===== src/rtl/io_output_port_pkg.sv =====
// Shared constants, state encoding and helpers for the memory-mapped
// decimal/LED output port.
package io_output_pkg;

    localparam logic [31:0] ADDR_DEC  = 32'h0000_0080;
    localparam logic [31:0] ADDR_LED  = 32'h0000_0084;
    localparam logic [31:0] ADDR_STAT = 32'h0000_0088;

    localparam logic [31:0] DEC_MAX    = 32'd999999;
    localparam int unsigned CONV_BITS  = 20;
    localparam logic [4:0]  LAST_SHIFT = 5'(CONV_BITS - 1);

    typedef enum logic [1:0] {
        ST_IDLE  = 2'd0,
        ST_SHIFT = 2'd1,
        ST_DONE  = 2'd2
    } state_t;

    // Active-low segments, bit order {g,f,e,d,c,b,a}
    localparam logic [6:0] SEG_BLANK = 7'b1111111;
    localparam logic [6:0] SEG_DASH  = 7'b0111111;
    localparam logic [6:0] SEG_0     = 7'b1000000;
    localparam logic [6:0] SEG_1     = 7'b1111001;
    localparam logic [6:0] SEG_2     = 7'b0100100;
    localparam logic [6:0] SEG_3     = 7'b0110000;
    localparam logic [6:0] SEG_4     = 7'b0011001;
    localparam logic [6:0] SEG_5     = 7'b0010010;
    localparam logic [6:0] SEG_6     = 7'b0000010;
    localparam logic [6:0] SEG_7     = 7'b1111000;
    localparam logic [6:0] SEG_8     = 7'b0000000;
    localparam logic [6:0] SEG_9     = 7'b0010000;

    // Shift-add-3 correction: every BCD nibble >= 5 gets 3 added before the shift
    function automatic logic [23:0] bcd_adjust(input logic [23:0] bcd);
        logic [23:0] res;
        res = bcd;
        for (int i = 0; i < 6; i++) begin
            if (bcd[4*i +: 4] >= 4'd5) begin
                res[4*i +: 4] = bcd[4*i +: 4] + 4'd3;
            end else begin
                res[4*i +: 4] = bcd[4*i +: 4];
            end
        end
        return res;
    endfunction

endpackage


===== src/rtl/io_output_port_if.sv =====
// CPU data-bus slice seen by the output port.
interface io_output_port_if;
    logic [31:0] addr;
    logic [31:0] wdata;
    logic        wmem;
    logic [31:0] rdata;

    modport master (output addr, output wdata, output wmem, input rdata);
    modport slave  (input addr, input wdata, input wmem, output rdata);
endinterface


===== src/rtl/io_output_port_seg7.sv =====
// One BCD digit to active-low seven-segment pattern, with blanking.
module seg7_decode
    import io_output_pkg::*;
(
    input  logic [3:0] bcd,
    input  logic       blank,
    output logic [6:0] seg
);

    // Digit lookup; blank flag and non-decimal codes turn the digit off
    always_comb begin
        seg = SEG_BLANK;
        if (blank) begin
            seg = SEG_BLANK;
        end else begin
            case (bcd)
                4'd0:    seg = SEG_0;
                4'd1:    seg = SEG_1;
                4'd2:    seg = SEG_2;
                4'd3:    seg = SEG_3;
                4'd4:    seg = SEG_4;
                4'd5:    seg = SEG_5;
                4'd6:    seg = SEG_6;
                4'd7:    seg = SEG_7;
                4'd8:    seg = SEG_8;
                4'd9:    seg = SEG_9;
                default: seg = SEG_BLANK;
            endcase
        end
    end

endmodule


===== src/rtl/io_output_port.sv =====
// Memory-mapped output port: decimal display via iterative binary-to-BCD
// conversion, a directly written LED register and a busy status register.
module io_output_port
    import io_output_pkg::*;
(
    input  logic              clock,
    input  logic              resetn,
    io_output_port_if.slave   bus,
    output logic              busy,
    output logic [6:0]        hex5,
    output logic [6:0]        hex4,
    output logic [6:0]        hex3,
    output logic [6:0]        hex2,
    output logic [6:0]        hex1,
    output logic [6:0]        hex0,
    output logic [9:0]        led
);

    state_t      state_r, state_nx_s;
    logic [31:0] dec_r;
    logic [19:0] bin_r;
    logic [23:0] bcd_r;
    logic [23:0] bcd_adj_s;
    logic        ovf_r;
    logic [4:0]  cnt_r;
    logic        busy_r;
    logic [9:0]  led_r;
    logic [6:0]  hex_r      [6];
    logic [6:0]  dig_seg_s  [6];
    logic [6:0]  disp_seg_s [6];
    logic [5:0]  blank_s;
    logic        trig_s, led_wr_s;
    logic        load_s, shift_s, latch_s;

    assign trig_s    = bus.wmem && (bus.addr == ADDR_DEC);
    assign led_wr_s  = bus.wmem && (bus.addr == ADDR_LED);
    assign bcd_adj_s = bcd_adjust(bcd_r);

    // Leading-zero blanking: a digit is dark when it and every digit above are zero
    assign blank_s[0] = 1'b0;
    for (genvar g = 1; g < 6; g++) begin : g_blank
        assign blank_s[g] = (bcd_r[23:4*g] == '0);
    end

    for (genvar g = 0; g < 6; g++) begin : g_seg
        seg7_decode u_seg (
            .bcd   (bcd_r[4*g +: 4]),
            .blank (blank_s[g]),
            .seg   (dig_seg_s[g])
        );
    end

    // Overflowed values show dashes on every digit
    always_comb begin
        for (int i = 0; i < 6; i++) begin
            if (ovf_r) begin
                disp_seg_s[i] = SEG_DASH;
            end else begin
                disp_seg_s[i] = dig_seg_s[i];
            end
        end
    end

    // FSM state register
    always_ff @(posedge clock) begin
        if (!resetn) begin
            state_r <= ST_IDLE;
        end else begin
            state_r <= state_nx_s;
        end
    end

    // FSM next state and datapath strobes; a new store always restarts
    always_comb begin
        state_nx_s = state_r;
        load_s     = 1'b0;
        shift_s    = 1'b0;
        latch_s    = 1'b0;
        case (state_r)
            ST_IDLE: begin
                if (trig_s) begin
                    load_s     = 1'b1;
                    state_nx_s = ST_SHIFT;
                end else begin
                    state_nx_s = ST_IDLE;
                end
            end
            ST_SHIFT: begin
                if (trig_s) begin
                    load_s     = 1'b1;
                    state_nx_s = ST_SHIFT;
                end else if (cnt_r == LAST_SHIFT) begin
                    shift_s    = 1'b1;
                    state_nx_s = ST_DONE;
                end else begin
                    shift_s    = 1'b1;
                    state_nx_s = ST_SHIFT;
                end
            end
            ST_DONE: begin
                latch_s = 1'b1;
                if (trig_s) begin
                    load_s     = 1'b1;
                    state_nx_s = ST_SHIFT;
                end else begin
                    state_nx_s = ST_IDLE;
                end
            end
            default: begin
                state_nx_s = ST_IDLE;
            end
        endcase
    end

    // Conversion datapath, display latch, LED register and busy flag
    always_ff @(posedge clock) begin
        if (!resetn) begin
            dec_r  <= 32'd0;
            bin_r  <= 20'd0;
            bcd_r  <= 24'd0;
            ovf_r  <= 1'b0;
            cnt_r  <= 5'd0;
            busy_r <= 1'b0;
            led_r  <= 10'd0;
            hex_r[0] <= SEG_0;
            for (int i = 1; i < 6; i++) begin
                hex_r[i] <= SEG_BLANK;
            end
        end else begin
            if (led_wr_s) begin
                led_r <= bus.wdata[9:0];
            end
            if (load_s) begin
                dec_r <= bus.wdata;
                bin_r <= bus.wdata[19:0];
                bcd_r <= 24'd0;
                ovf_r <= (bus.wdata > DEC_MAX);
                cnt_r <= 5'd0;
            end else if (shift_s) begin
                {bcd_r, bin_r} <= {bcd_adj_s, bin_r} << 1'b1;
                cnt_r <= cnt_r + 5'd1;
            end
            if (latch_s) begin
                hex_r <= disp_seg_s;
            end
            busy_r <= (state_nx_s != ST_IDLE);
        end
    end

    // Status/readback mux, combinational from the address
    always_comb begin
        bus.rdata = 32'd0;
        case (bus.addr)
            ADDR_DEC:  bus.rdata = dec_r;
            ADDR_LED:  bus.rdata = {22'd0, led_r};
            ADDR_STAT: bus.rdata = {31'd0, busy_r};
            default:   bus.rdata = 32'd0;
        endcase
    end

    assign busy = busy_r;
    assign led  = led_r;
    assign hex0 = hex_r[0];
    assign hex1 = hex_r[1];
    assign hex2 = hex_r[2];
    assign hex3 = hex_r[3];
    assign hex4 = hex_r[4];
    assign hex5 = hex_r[5];

endmodule

===== src/flat_wrapper.sv =====
// flat-port wrapper written by rule: the top's interface ports become plain ports
module io_output_port_flat import io_output_pkg::*;
  (clock, resetn, busy, hex5, hex4, hex3, hex2, hex1, hex0, led, bus_addr, bus_wdata, bus_wmem, bus_rdata);
  io_output_port_if bus_i ();
  input  logic clock;
  input  logic resetn;
  output logic busy;
  output logic [6:0] hex5;
  output logic [6:0] hex4;
  output logic [6:0] hex3;
  output logic [6:0] hex2;
  output logic [6:0] hex1;
  output logic [6:0] hex0;
  output logic [9:0] led;
  input wire logic [$bits(bus_i.addr)-1:0] bus_addr;
  input wire logic [$bits(bus_i.wdata)-1:0] bus_wdata;
  input wire logic [$bits(bus_i.wmem)-1:0] bus_wmem;
  output wire logic [$bits(bus_i.rdata)-1:0] bus_rdata;
  assign bus_i.addr = bus_addr;
  assign bus_i.wdata = bus_wdata;
  assign bus_i.wmem = bus_wmem;
  assign bus_rdata = bus_i.rdata;
  io_output_port u_core (.clock(clock), .resetn(resetn), .bus(bus_i), .busy(busy), .hex5(hex5), .hex4(hex4), .hex3(hex3), .hex2(hex2), .hex1(hex1), .hex0(hex0), .led(led));
endmodule

===== config.mk =====
export PLATFORM = ihp-sg13g2
export DESIGN_NAME = io_output_port_flat
export DESIGN_NICKNAME = d
export VERILOG_FILES = /design/src/rtl/io_output_port_pkg.sv /design/src/rtl/io_output_port_if.sv /design/src/rtl/io_output_port_seg7.sv /design/src/rtl/io_output_port.sv /design/src/flat_wrapper.sv
export SDC_FILE = /design/constraint.sdc
export NUM_CORES = 1
export LEC_CHECK = 0
export BUFFER_PORTS_ARGS = -buffer_cell sg13g2_buf_4
export CAP_MARGIN = 25
export CORE_MARGIN = 18
export CORE_UTILIZATION = 56
export CTS_CLUSTER_DIAMETER = 50
export DETAILED_ROUTE_END_ITERATION = 16
export PLACE_DENSITY = 0.81
export SYNTH_ARGS = -nofsm -noshare
export SYNTH_HDL_FRONTEND = slang
export SYNTH_HIERARCHICAL = 1
export SYNTH_SLANG_ARGS = --single-unit

===== constraint.sdc =====
create_clock -name clock -period 2.3 [get_ports clock]
set_input_delay 0.345 -clock clock [delete_from_list [all_inputs] [get_ports clock]]
set_output_delay 0.345 -clock clock [all_outputs]
set_load 0.03 [all_outputs]

==> summary.md, run 1 <==
| Metric | Value |
|---|---|
| Crit path largest cell delay | `0.29 ns` |
| R2r endpoint | `u_core/hex1[0]` |
| Core area | `0.0258 sq mm` |
| Final instance count without filler cells | `1382` |
| Worst-path clk slew | `0.02 ns` |
| Die area | `0.0395 sq mm` |
| Area leader, netlist | `dfrbpq_1` |
| TritonRoute pass-1 iters | `5` |
| Worst R2R Start | `u_core/bcd_r[23]` |
| Hold Path Class | `input pin to flop` |
| Cell with the most instances after synthesis | `dfrbpq_1` |
| Reg2reg setup slack | `0.54 ns` |
| GPL Wtd Cong | `0.566` |
| Minimum clock period | `2.00 ns` |
| Area Growth Syn to Fin | `31.9%` |
| Initial Util | `0.575` |
| Startpoint type of the worst setup path | `input pin` |
| Ports | `152` |
| Mapped Area | `0.0148 sq mm` |
| H-tree depth reported by CTS | `5` |
| # clock sinks | `137` |
| Routed WL | `31400 um` |
| Vias/cell | `5.77` |
| Critical path endpoint category | `output pin` |
| Die Span X | `199 um` |
| GR Overflow Total | `0` |
| Cts repair resizes | `0` |
| Final setup fails | `0` |
| Top_reg_cell synth | `dfrbpq_1` |
| Diodes inserted | `0` |
| Unique masters post-synth | `36` |
| Register area share after synthesis | `0.453` |
| Outcome | `finished with violations` |
| Min-Delay Path Depth | `3` |
| HPWL after DPL | `23900 um` |
| R2r worst-path depth | `10` |
| Achievable Freq | `0.501 GHz` |
| Placed Cells | `1324` |
| Failing checks | `fanout limit` |
| Ratio of cells with drive above 1 in the final layout | `0.174` |
| Clock skew | `0.00709 ns` |
| RSZ-0062 raised after global routing | `no` |
| Setup TNS | `0 ns` |
| Req. time, crit path | `1.96 ns` |
| Largest net degree at the start of global routing | `17` |
| Max-fanout violation count | `1` |
| Final Hold Vio Count | `0` |
| Crit-path max FO | `8` |
| CTS tree | `built` |
| Post-Syn Instances | `983` |
| Pleak | `525 nW` |
| Critical path's slowest cell | `nand4_1` |
| Final antenna-violating net count | `0` |
| Least-Margin Pin Slew | `0.546 ns` |
| Fill cells | `1158` |
| Hold_buf cts | `0` |
| VDD IR max | `3.09 mV` |
| Tapcells | `0` |
| YS warnings | `10` |
| Final Cycle Share | `0.868` |
| Hold_sp | `bus_wdata[0]` |
| Slew margin rel. | `0.782` |
| Share of the synthesized area in the top cell type | `0.453` |
| Synth area leaders | `dfrbpq_1, a21oi_1, o21ai_1` |
| # nets final | `1442` |
| Total CTS buffers | `49` |
| Post-CTS setup buffers | `0` |
| Hold Slack | `0.156 ns` |
| Worst EP arrival | `1.65 ns` |
| DR iter-0 viols | `622` |
| Initial antenna violation count | `0` |
| Root Buffer | `buf_8` |
| GRT Total Usage | `0.106` |
| Vias in the first global route | `8026` |
| Mapped Avg Cell Area | `15.1 sq um` |
| Max Transition Viols Final | `0` |
| CP Class | `input pin to output pin` |
| Die Y | `199 um` |
| Clock latency on the worst-skew pair | `0.37 ns` |
| Max-cap violations | `0` |
| Yosys reg bits | `137` |
| # rows | `42` |
| Cell area power density | `319 mW/mm^2` |
| Crit path max-delay family | `simple AND/OR/NAND/NOR gates` |
| CTS Buffer Depth | `3` |
| Via Count | `7976` |
| DR WL/cell | `22.7 um` |
| Footprint of the multi-input gates | `0.00688 sq mm` |
| First-pass GRT wire length | `50000 um` |
| IO Port Bufs | `151` |
| Crit-path cells | `buf_4 -> nor4_2 -> nand4_1 -> nor4_2 -> buf_2 -> buf_1 -> a22oi_1 -> inv_2 -> buf_4` |
| FF/Latch Area | `0.00671 sq mm` |
| WHS Endpoint | `u_core/led[0]` |
| WP buf/inv | `5` |
| DRC errors left | `0` |
| Synth cell count leaders | `dfrbpq_1, nand2_1, a21oi_1` |
-- final cells by class --
class,instances,share of cell area
Multi-Input combinational cell,729,0.352
Inverter,28,0.00854
Sequential cell,137,0.343
Clock inverter,9,0.00251
Clock buffer,49,0.0770
Timing Repair Buffer,287,0.164
Tie cell,143,0.0531
-- worst register-to-register path, stage delays in order, from the launching register on --
cell and delay [ns]:
dfrbpq_1 0.23, nor4_1 0.17, buf_1 0.18, and3_1 0.21, nand3_1 0.14, nor2_1 0.21, and3_1 0.22, inv_1 0.08
o21ai_1 0.05, nor3_1 0.06, o21ai_1 0.09
-- kinds of logic after synthesis --
kind of cell / share of synthesized area
AND/OR/NAND/NOR: 0.295
AO/OA/AOI/OAI: 0.148
buffers and inverters: 0.0818
other: 0.000980
XOR/XNOR: 0.00882
multiplexers: 0.0125
flip-flops: 0.453
-- placed cells by master (no fill, tap or decap) --
| cell type | count |
|---|---|
| tielo | 6 |
| or2_1 | 5 |
| nand2b_1 | 33 |
| and2_1 | 23 |
| buf_2 | 9 |
| dfrbpq_1 | 137 |
| a21oi_1 | 105 |
| tiehi | 137 |
| nor2b_1 | 13 |
| a22oi_1 | 13 |
| inv_1 | 29 |
| buf_16 | 16 |
| or3_1 | 1 |
| buf_8 | 33 |
| nand2_1 | 111 |
| nand4_1 | 46 |
| xor2_1 | 9 |
| mux2_1 | 8 |
| nor2_1 | 79 |
| nor2b_2 | 8 |
| nor3_1 | 65 |
| a221oi_1 | 4 |
| inv_2 | 8 |
| nor4_2 | 9 |
| buf_4 | 151 |
| mux2_2 | 2 |
| nor2_2 | 4 |
| and4_1 | 11 |
| o21ai_1 | 99 |
| and3_1 | 5 |
| nor3_2 | 1 |
| nor4_1 | 7 |
| nand3b_1 | 12 |
| buf_1 | 127 |
| a21o_1 | 11 |
| nand3_1 | 45 |
-- per-stage QoR --
| stage | total power (W) | worst slack, ns | util | cell area (sq um) |
|---|---|---|---|---|
| after floorplan | 0.00322 | 0.612 | - | 15800 |
| after global placement | 0.00330 | 0.357 | 0.698 | 18000 |
| after detailed placement | 0.00331 | 0.334 | 0.698 | 18000 |
| after CTS | 0.00625 | 0.332 | 0.759 | 19500 |
| after global routing | 0.00639 | 0.213 | 0.759 | 19500 |
| final | 0.00623 | 0.304 | 0.759 | 19500 |
-- worst max-delay path by stage --
stage	to	startpoint	cells past startpoint	slack, ns
after floorplan	bus_rdata[2]	bus_addr[15]	7	0.61
after global placement	bus_rdata[4]	bus_addr[15]	9	0.36
after detailed placement	bus_rdata[5]	bus_addr[19]	9	0.33
after CTS	bus_rdata[5]	bus_addr[19]	9	0.33
after global routing	bus_rdata[8]	bus_addr[19]	9	0.21
final	bus_rdata[8]	bus_addr[19]	9	0.30
-- where the power goes --
group	internal [W]	switching, W	total [W]
Clock	0.00207	0.000869	0.00294
Sequential	0.00314	0.000000000000159	0.00314
Combinational	0.0000653	0.0000854	0.000151
Total	0.00527	0.000954	0.00623
-- registers in the layout, summed over array words and instances (netlist names) --
| register | flops |
|---|---|
| u_core/bin_r | 20 |
| u_core/led | 10 |
| u_core/ovf_r | 1 |
| u_core/hex0 | 7 |
| u_core/state_r | 2 |
| u_core/bcd_r | 24 |
| u_core/hex4 | 7 |
| u_core/hex3 | 7 |
| u_core/busy | 1 |
| u_core/cnt_r | 5 |
| u_core/hex1 | 7 |
| u_core/dec_r | 32 |
| u_core/hex5 | 7 |
| u_core/hex2 | 7 |
-- per-layer routing --
metal,vias to the layer above,GRT usage,wire length (um)
Metal2,3556,0.272,16700
Metal1,4198,-,-
Metal3,220,0.163,13600
Metal5,-,0,6
Metal4,2,0.00135,1100
Power figures use the tool's default switching activity.
==> run 2: changes to the inputs <==
- BUFFER_PORTS_ARGS: -buffer_cell sg13g2_buf_4 -> not set
- CORE_UTILIZATION: 56 -> 62
- DONT_BUFFER_PORTS: not set -> 1
==> run 2 against run 1 <==
The flow still finishes with violations (fanout limit); routed wire length shrank 7.3%; largest power group unchanged; first-iteration DRC count shrank 23%; hold slack lost 0.094 ns; flip-flop and latch count is the same; sequential share of layout area grew 4.6 points.
==> summary.md, run 2 (synthesis gave the netlist of run 1 again) <==
| Metric | Value |
|---|---|
| Outcome | `finished with violations` |
| Failing checks | `fanout limit` |
| GRT Total Usage | `0.107` |
| CTS Buffer Depth | `3` |
| GR Overflow Total | `0` |
| Hold Path Class | `input pin to flop` |
| Critical path's slowest cell | `nand4_1` |
| DR iter-0 viols | `481` |
| Vias in the first global route | `7292` |
| Clock skew | `0.00971 ns` |
| H-tree depth reported by CTS | `5` |
| Max-fanout violation count | `1` |
| Top Registers | `u_core/dec_r (32), u_core/bcd_r (24), u_core/bin_r (20)` |
| Crit path largest cell delay | `0.25 ns` |
| TritonRoute pass-1 iters | `5` |
| Worst EP arrival | `1.65 ns` |
| Via Count | `7269` |
| Area Growth Syn to Fin | `16.4%` |
| Core area | `0.0233 sq mm` |
| VDD IR max | `9.06 mV` |
| DRC errors left | `0` |
| Clock latency on the worst-skew pair | `0.37 ns` |
| Cts repair resizes | `0` |
| Diodes inserted | `0` |
| WP buf/inv | `3` |
| Biggest register | `u_core/dec_r` |
| Max FFs per register | `32` |
| First-pass GRT wire length | `46500 um` |
| Ratio of cells with drive above 1 in the final layout | `0.0699` |
| Final setup fails | `0` |
| HPWL after DPL | `21800 um` |
| Routed WL | `29100 um` |
| CTS tree | `built` |
| Cell area power density | `355 mW/mm^2` |
| Final Cycle Share | `0.866` |
| WL Metal3 | `12600 um` |
| Largest net degree at the start of global routing | `80` |
| Crit-path cells | `nor4_2 -> nand4_1 -> buf_1 -> nor4_2 -> buf_1 -> a22oi_1 -> inv_2` |
| Req. time, crit path | `1.96 ns` |
| Setup TNS | `0 ns` |
| Crit-path max FO | `7` |
| Least-Margin Pin Slew | `0.360 ns` |
| # nets final | `1276` |
| Die area | `0.0363 sq mm` |
| Final Hold Vio Count | `0` |
| Minimum clock period | `1.99 ns` |
| Post-CTS setup buffers | `0` |
| Root Buffer | `buf_8` |
| Crit path max-delay family | `simple AND/OR/NAND/NOR gates` |
| Worst-path clk slew | `0.02 ns` |
| Die Y | `191 um` |
| Max Transition Viols Final | `0` |
| Ports | `152` |
| Startpoint type of the worst setup path | `input pin` |
| # rows | `40` |
| Final antenna-violating net count | `0` |
| CP Class | `input pin to output pin` |
| IO Port Bufs | `0` |
| RSZ-0062 raised after global routing | `no` |
| Critical path endpoint category | `output pin` |
| Fin util | `0.740` |
| Hold_buf cts | `0` |
| GPL Wtd Cong | `0.558` |
| Tapcells | `0` |
| Total CTS buffers | `49` |
| # clock sinks | `137` |
| Max-cap violations | `0` |
| Most frequent cells in the layout | `dfrbpq_1, tiehi, buf_1, nand2_1, a21oi_1` |
| Pleak | `473 nW` |
| DR WL/cell | `23.9 um` |
| Achievable Freq | `0.502 GHz` |
| Vias/cell | `5.98` |
| Initial antenna violation count | `0` |
| Slew margin rel. | `0.856` |
| Routed Metal2 length | `15700 um` |
| Die Span X | `191 um` |
| WL Metal4 | `779 um` |
| Initial Util | `0.636` |
-- run 2: cell types whose count changed in the layout (fill, tap and decap cells not counted), sizes merged --
cell	delta
buf	-166
-- run 2: layer usage --
layer,track usage,share of wire,vias up
Metal1,-,-,3863
Metal2,0.277,0.54,3246
Metal3,0.165,0.43,160
Metal4,0.000246,0.027,0
Metal5,0,0,-
-- run 2: layout make-up --
class                   instances  area [sq um]
clock inverters                 9          49.0
clock buffers                  49          1500
repair buffers                121           900
flip-flops and latches        137          6710
tie cells                     143          1040
inverters                      28           167
multi-input cells             729          6880
fillers                      1066          6050
-- run 2: final timing paths --
path | from | to | slack [ns] | depth (start not counted)
worst max-delay path | bus_addr[15] | bus_rdata[5] | 0.31 | 7
worst min-delay path | resetn | u_core/hex1[3] | 0.06 | 1
worst max register to register | u_core/bcd_r[21] | u_core/hex1[1] | 0.53 | 10
worst min register to register | u_core/dec_r[27] | u_core/dec_r[27] | 0.29 | 2
-- run 2: report_power, final --
| group | total, W | internal (W) | switching, W |
|---|---|---|---|
| Combinational | 0.0000571 | 0.00000997 | 0.0000471 |
| Sequential | 0.00314 | 0.00314 | 0.000000000000215 |
| Clock | 0.00293 | 0.00207 | 0.000860 |
-- run 2: per-stage QoR --
| step | instances | instance area [sq um] | total power, W | setup WS (ns) | hold slack [ns] |
|---|---|---|---|---|---|
| finish | 1216 | 17200 | 0.00612 | 0.309 | 0.0621 |
| floorplan | 1124 | 15800 | 0.00322 | 0.612 | 0.272 |
| CTS | 1216 | 17200 | 0.00614 | 0.297 | 0.0706 |
| global route | 1216 | 17200 | 0.00628 | 0.192 | 0.0570 |
| global placement | 1158 | 15700 | 0.00321 | 0.372 | 0.284 |
| detailed placement | 1158 | 15700 | 0.00321 | 0.335 | 0.287 |
==> run 3: changes to the inputs <==
- PLACE_DENSITY: 0.81 -> 0.92
==> run 3 against run 2 <==
The flow still finishes with violations (fanout limit); sequential share of layout area increased by 0.057 points; via count increased by 3.5%; cell count about the same; hold slack about the same; setup slack got worse by 0.043 ns; routed wire length increased by 0.32%; register-to-register slack improved by 0.10 ns; critical endpoint is now bus_rdata[25].
==> summary.md, run 3 (synthesis gave the netlist of run 1 again) <==
| Metric | Value |
|---|---|
| Ratio of cells with drive above 1 in the final layout | `0.0683` |
| Root Buffer | `buf_8` |
| Vias/cell | `6.19` |
| H-tree depth reported by CTS | `5` |
| Crit-path max FO | `8` |
| Final antenna-violating net count | `0` |
| Max-cap violations | `0` |
| # nets final | `1275` |
| VDD IR max | `4.93 mV` |
| Max FFs per register | `32` |
| Hold_buf cts | `0` |
| Startpoint type of the worst setup path | `input pin` |
| Outcome | `finished with violations` |
| Slew margin rel. | `0.829` |
| Top Registers | `u_core/dec_r (32), u_core/bcd_r (24), u_core/bin_r (20)` |
| Die area | `0.0363 sq mm` |
| Req. time, crit path | `1.96 ns` |
| Final setup fails | `0` |
| Final Hold Vio Count | `0` |
| Worst EP arrival | `1.69 ns` |
| Achievable Freq | `0.491 GHz` |
| DRC errors left | `0` |
| Initial antenna violation count | `0` |
| Clock latency on the worst-skew pair | `0.37 ns` |
| Failing checks | `fanout limit` |
| GRT Total Usage | `0.109` |
| Crit-path cells | `nor4_2 -> nand4_1 -> nor4_2 -> buf_1 -> buf_1 -> and2_1` |
| CP Class | `input pin to output pin` |
| Setup TNS | `0 ns` |
| Max-fanout violation count | `1` |
| Post-CTS setup buffers | `0` |
| Initial Util | `0.636` |
| Most frequent cells in the layout | `dfrbpq_1, tiehi, buf_1, nand2_1, a21oi_1` |
| Total CTS buffers | `49` |
| CTS tree | `built` |
| Cts repair resizes | `0` |
| Clock skew | `0.0153 ns` |
| Least-Margin Pin Slew | `0.429 ns` |
| CTS Buffer Depth | `3` |
| GPL Wtd Cong | `0.577` |
| Critical path's slowest cell | `nor4_2` |
| # rows | `40` |
| Pleak | `487 nW` |
| Via Count | `7522` |
| HPWL after DPL | `21900 um` |
| Routed WL | `29200 um` |
| Crit path largest cell delay | `0.33 ns` |
| Ports | `152` |
| Fill cells | `1023` |
| Reg2reg setup slack | `0.63 ns` |
| Critical path endpoint category | `output pin` |
| Core area | `0.0233 sq mm` |
| Largest net degree at the start of global routing | `80` |
| Diodes inserted | `0` |
| Vias in the first global route | `7388` |
| Worst-path clk slew | `0.03 ns` |
| Hold Slack | `0.0624 ns` |
| Minimum clock period | `2.03 ns` |
| # clock sinks | `137` |
| GR Overflow Total | `0` |
| Max Transition Viols Final | `0` |
| DR WL/cell | `24.0 um` |
| Biggest register | `u_core/dec_r` |
| Tapcells | `0` |
| Area Growth Syn to Fin | `16.2%` |
| RSZ-0062 raised after global routing | `no` |
| Die Y | `191 um` |
| TritonRoute pass-1 iters | `5` |
| Hold Path Class | `input pin to flop` |
| Cell area power density | `357 mW/mm^2` |
| Final Total Pwr | `0.00614 W` |
| DR iter-0 viols | `476` |
| IO Port Bufs | `0` |
| First-pass GRT wire length | `47100 um` |
| Die Span X | `191 um` |
| Final Cycle Share | `0.885` |
run 3: cell count changes in the layout (fill, tap and decap cells not counted), sizes merged:
cell	change
buf	-1
run 3: area by class of cell:
type                       instances  area, sq um  share of cell area
multi-input combinational        729         6880               0.399
clock inverter                     9         49.0             0.00284
timing repair buffer             120          875              0.0508
sequential                       137         6710               0.390
clock buffer                      49         1500              0.0873
inverter                          28          167             0.00969
tie                              143         1040              0.0603
run 3: stage by stage:
stage / setup WS, ns / std cells / utilization / area [sq um]
2_1_floorplan: 0.612 / 1124 / - / 15800
3_3_place_gp: 0.298 / 1157 / 0.673 / 15700
3_5_place_dp: 0.310 / 1157 / 0.673 / 15700
4_1_cts: 0.270 / 1215 / 0.739 / 17200
5_1_grt: 0.148 / 1215 / 0.739 / 17200
6_report: 0.265 / 1215 / 0.739 / 17200
run 3: path summary, 6_finish.rpt:
check | endpoint | depth (start not counted) | start
hold reg to reg | u_core/dec_r[12] | 2 | u_core/dec_r[12]
setup reg to reg | u_core/hex1[5] | 9 | u_core/bcd_r[23]
setup / recovery | bus_rdata[25] | 6 | bus_addr[15]
hold / removal | u_core/hex5[1] | 1 | resetn
run 3: power by group:
group / switching, W / total [W] / internal [W]
combinational: 0.0000478 / 0.0000579 / 0.00000991
sequential: 0.000000000000220 / 0.00314 / 0.00314
clock: 0.000877 / 0.00295 / 0.00207
run 3: metal layers:
layer | track usage | vias to the layer above | routed length [um]
Metal2 | 0.290 | 3405 | 15900
Metal5 | 0 | - | 26
Metal4 | 0.000739 | 3 | 1270
Metal3 | 0.159 | 258 | 12000
Metal1 | - | 3856 | -
run 3: critical path, delay by kind of cell:
kind	cells	cell delay, ns
simple gates	4	0.94
buf+inv	2	0.42
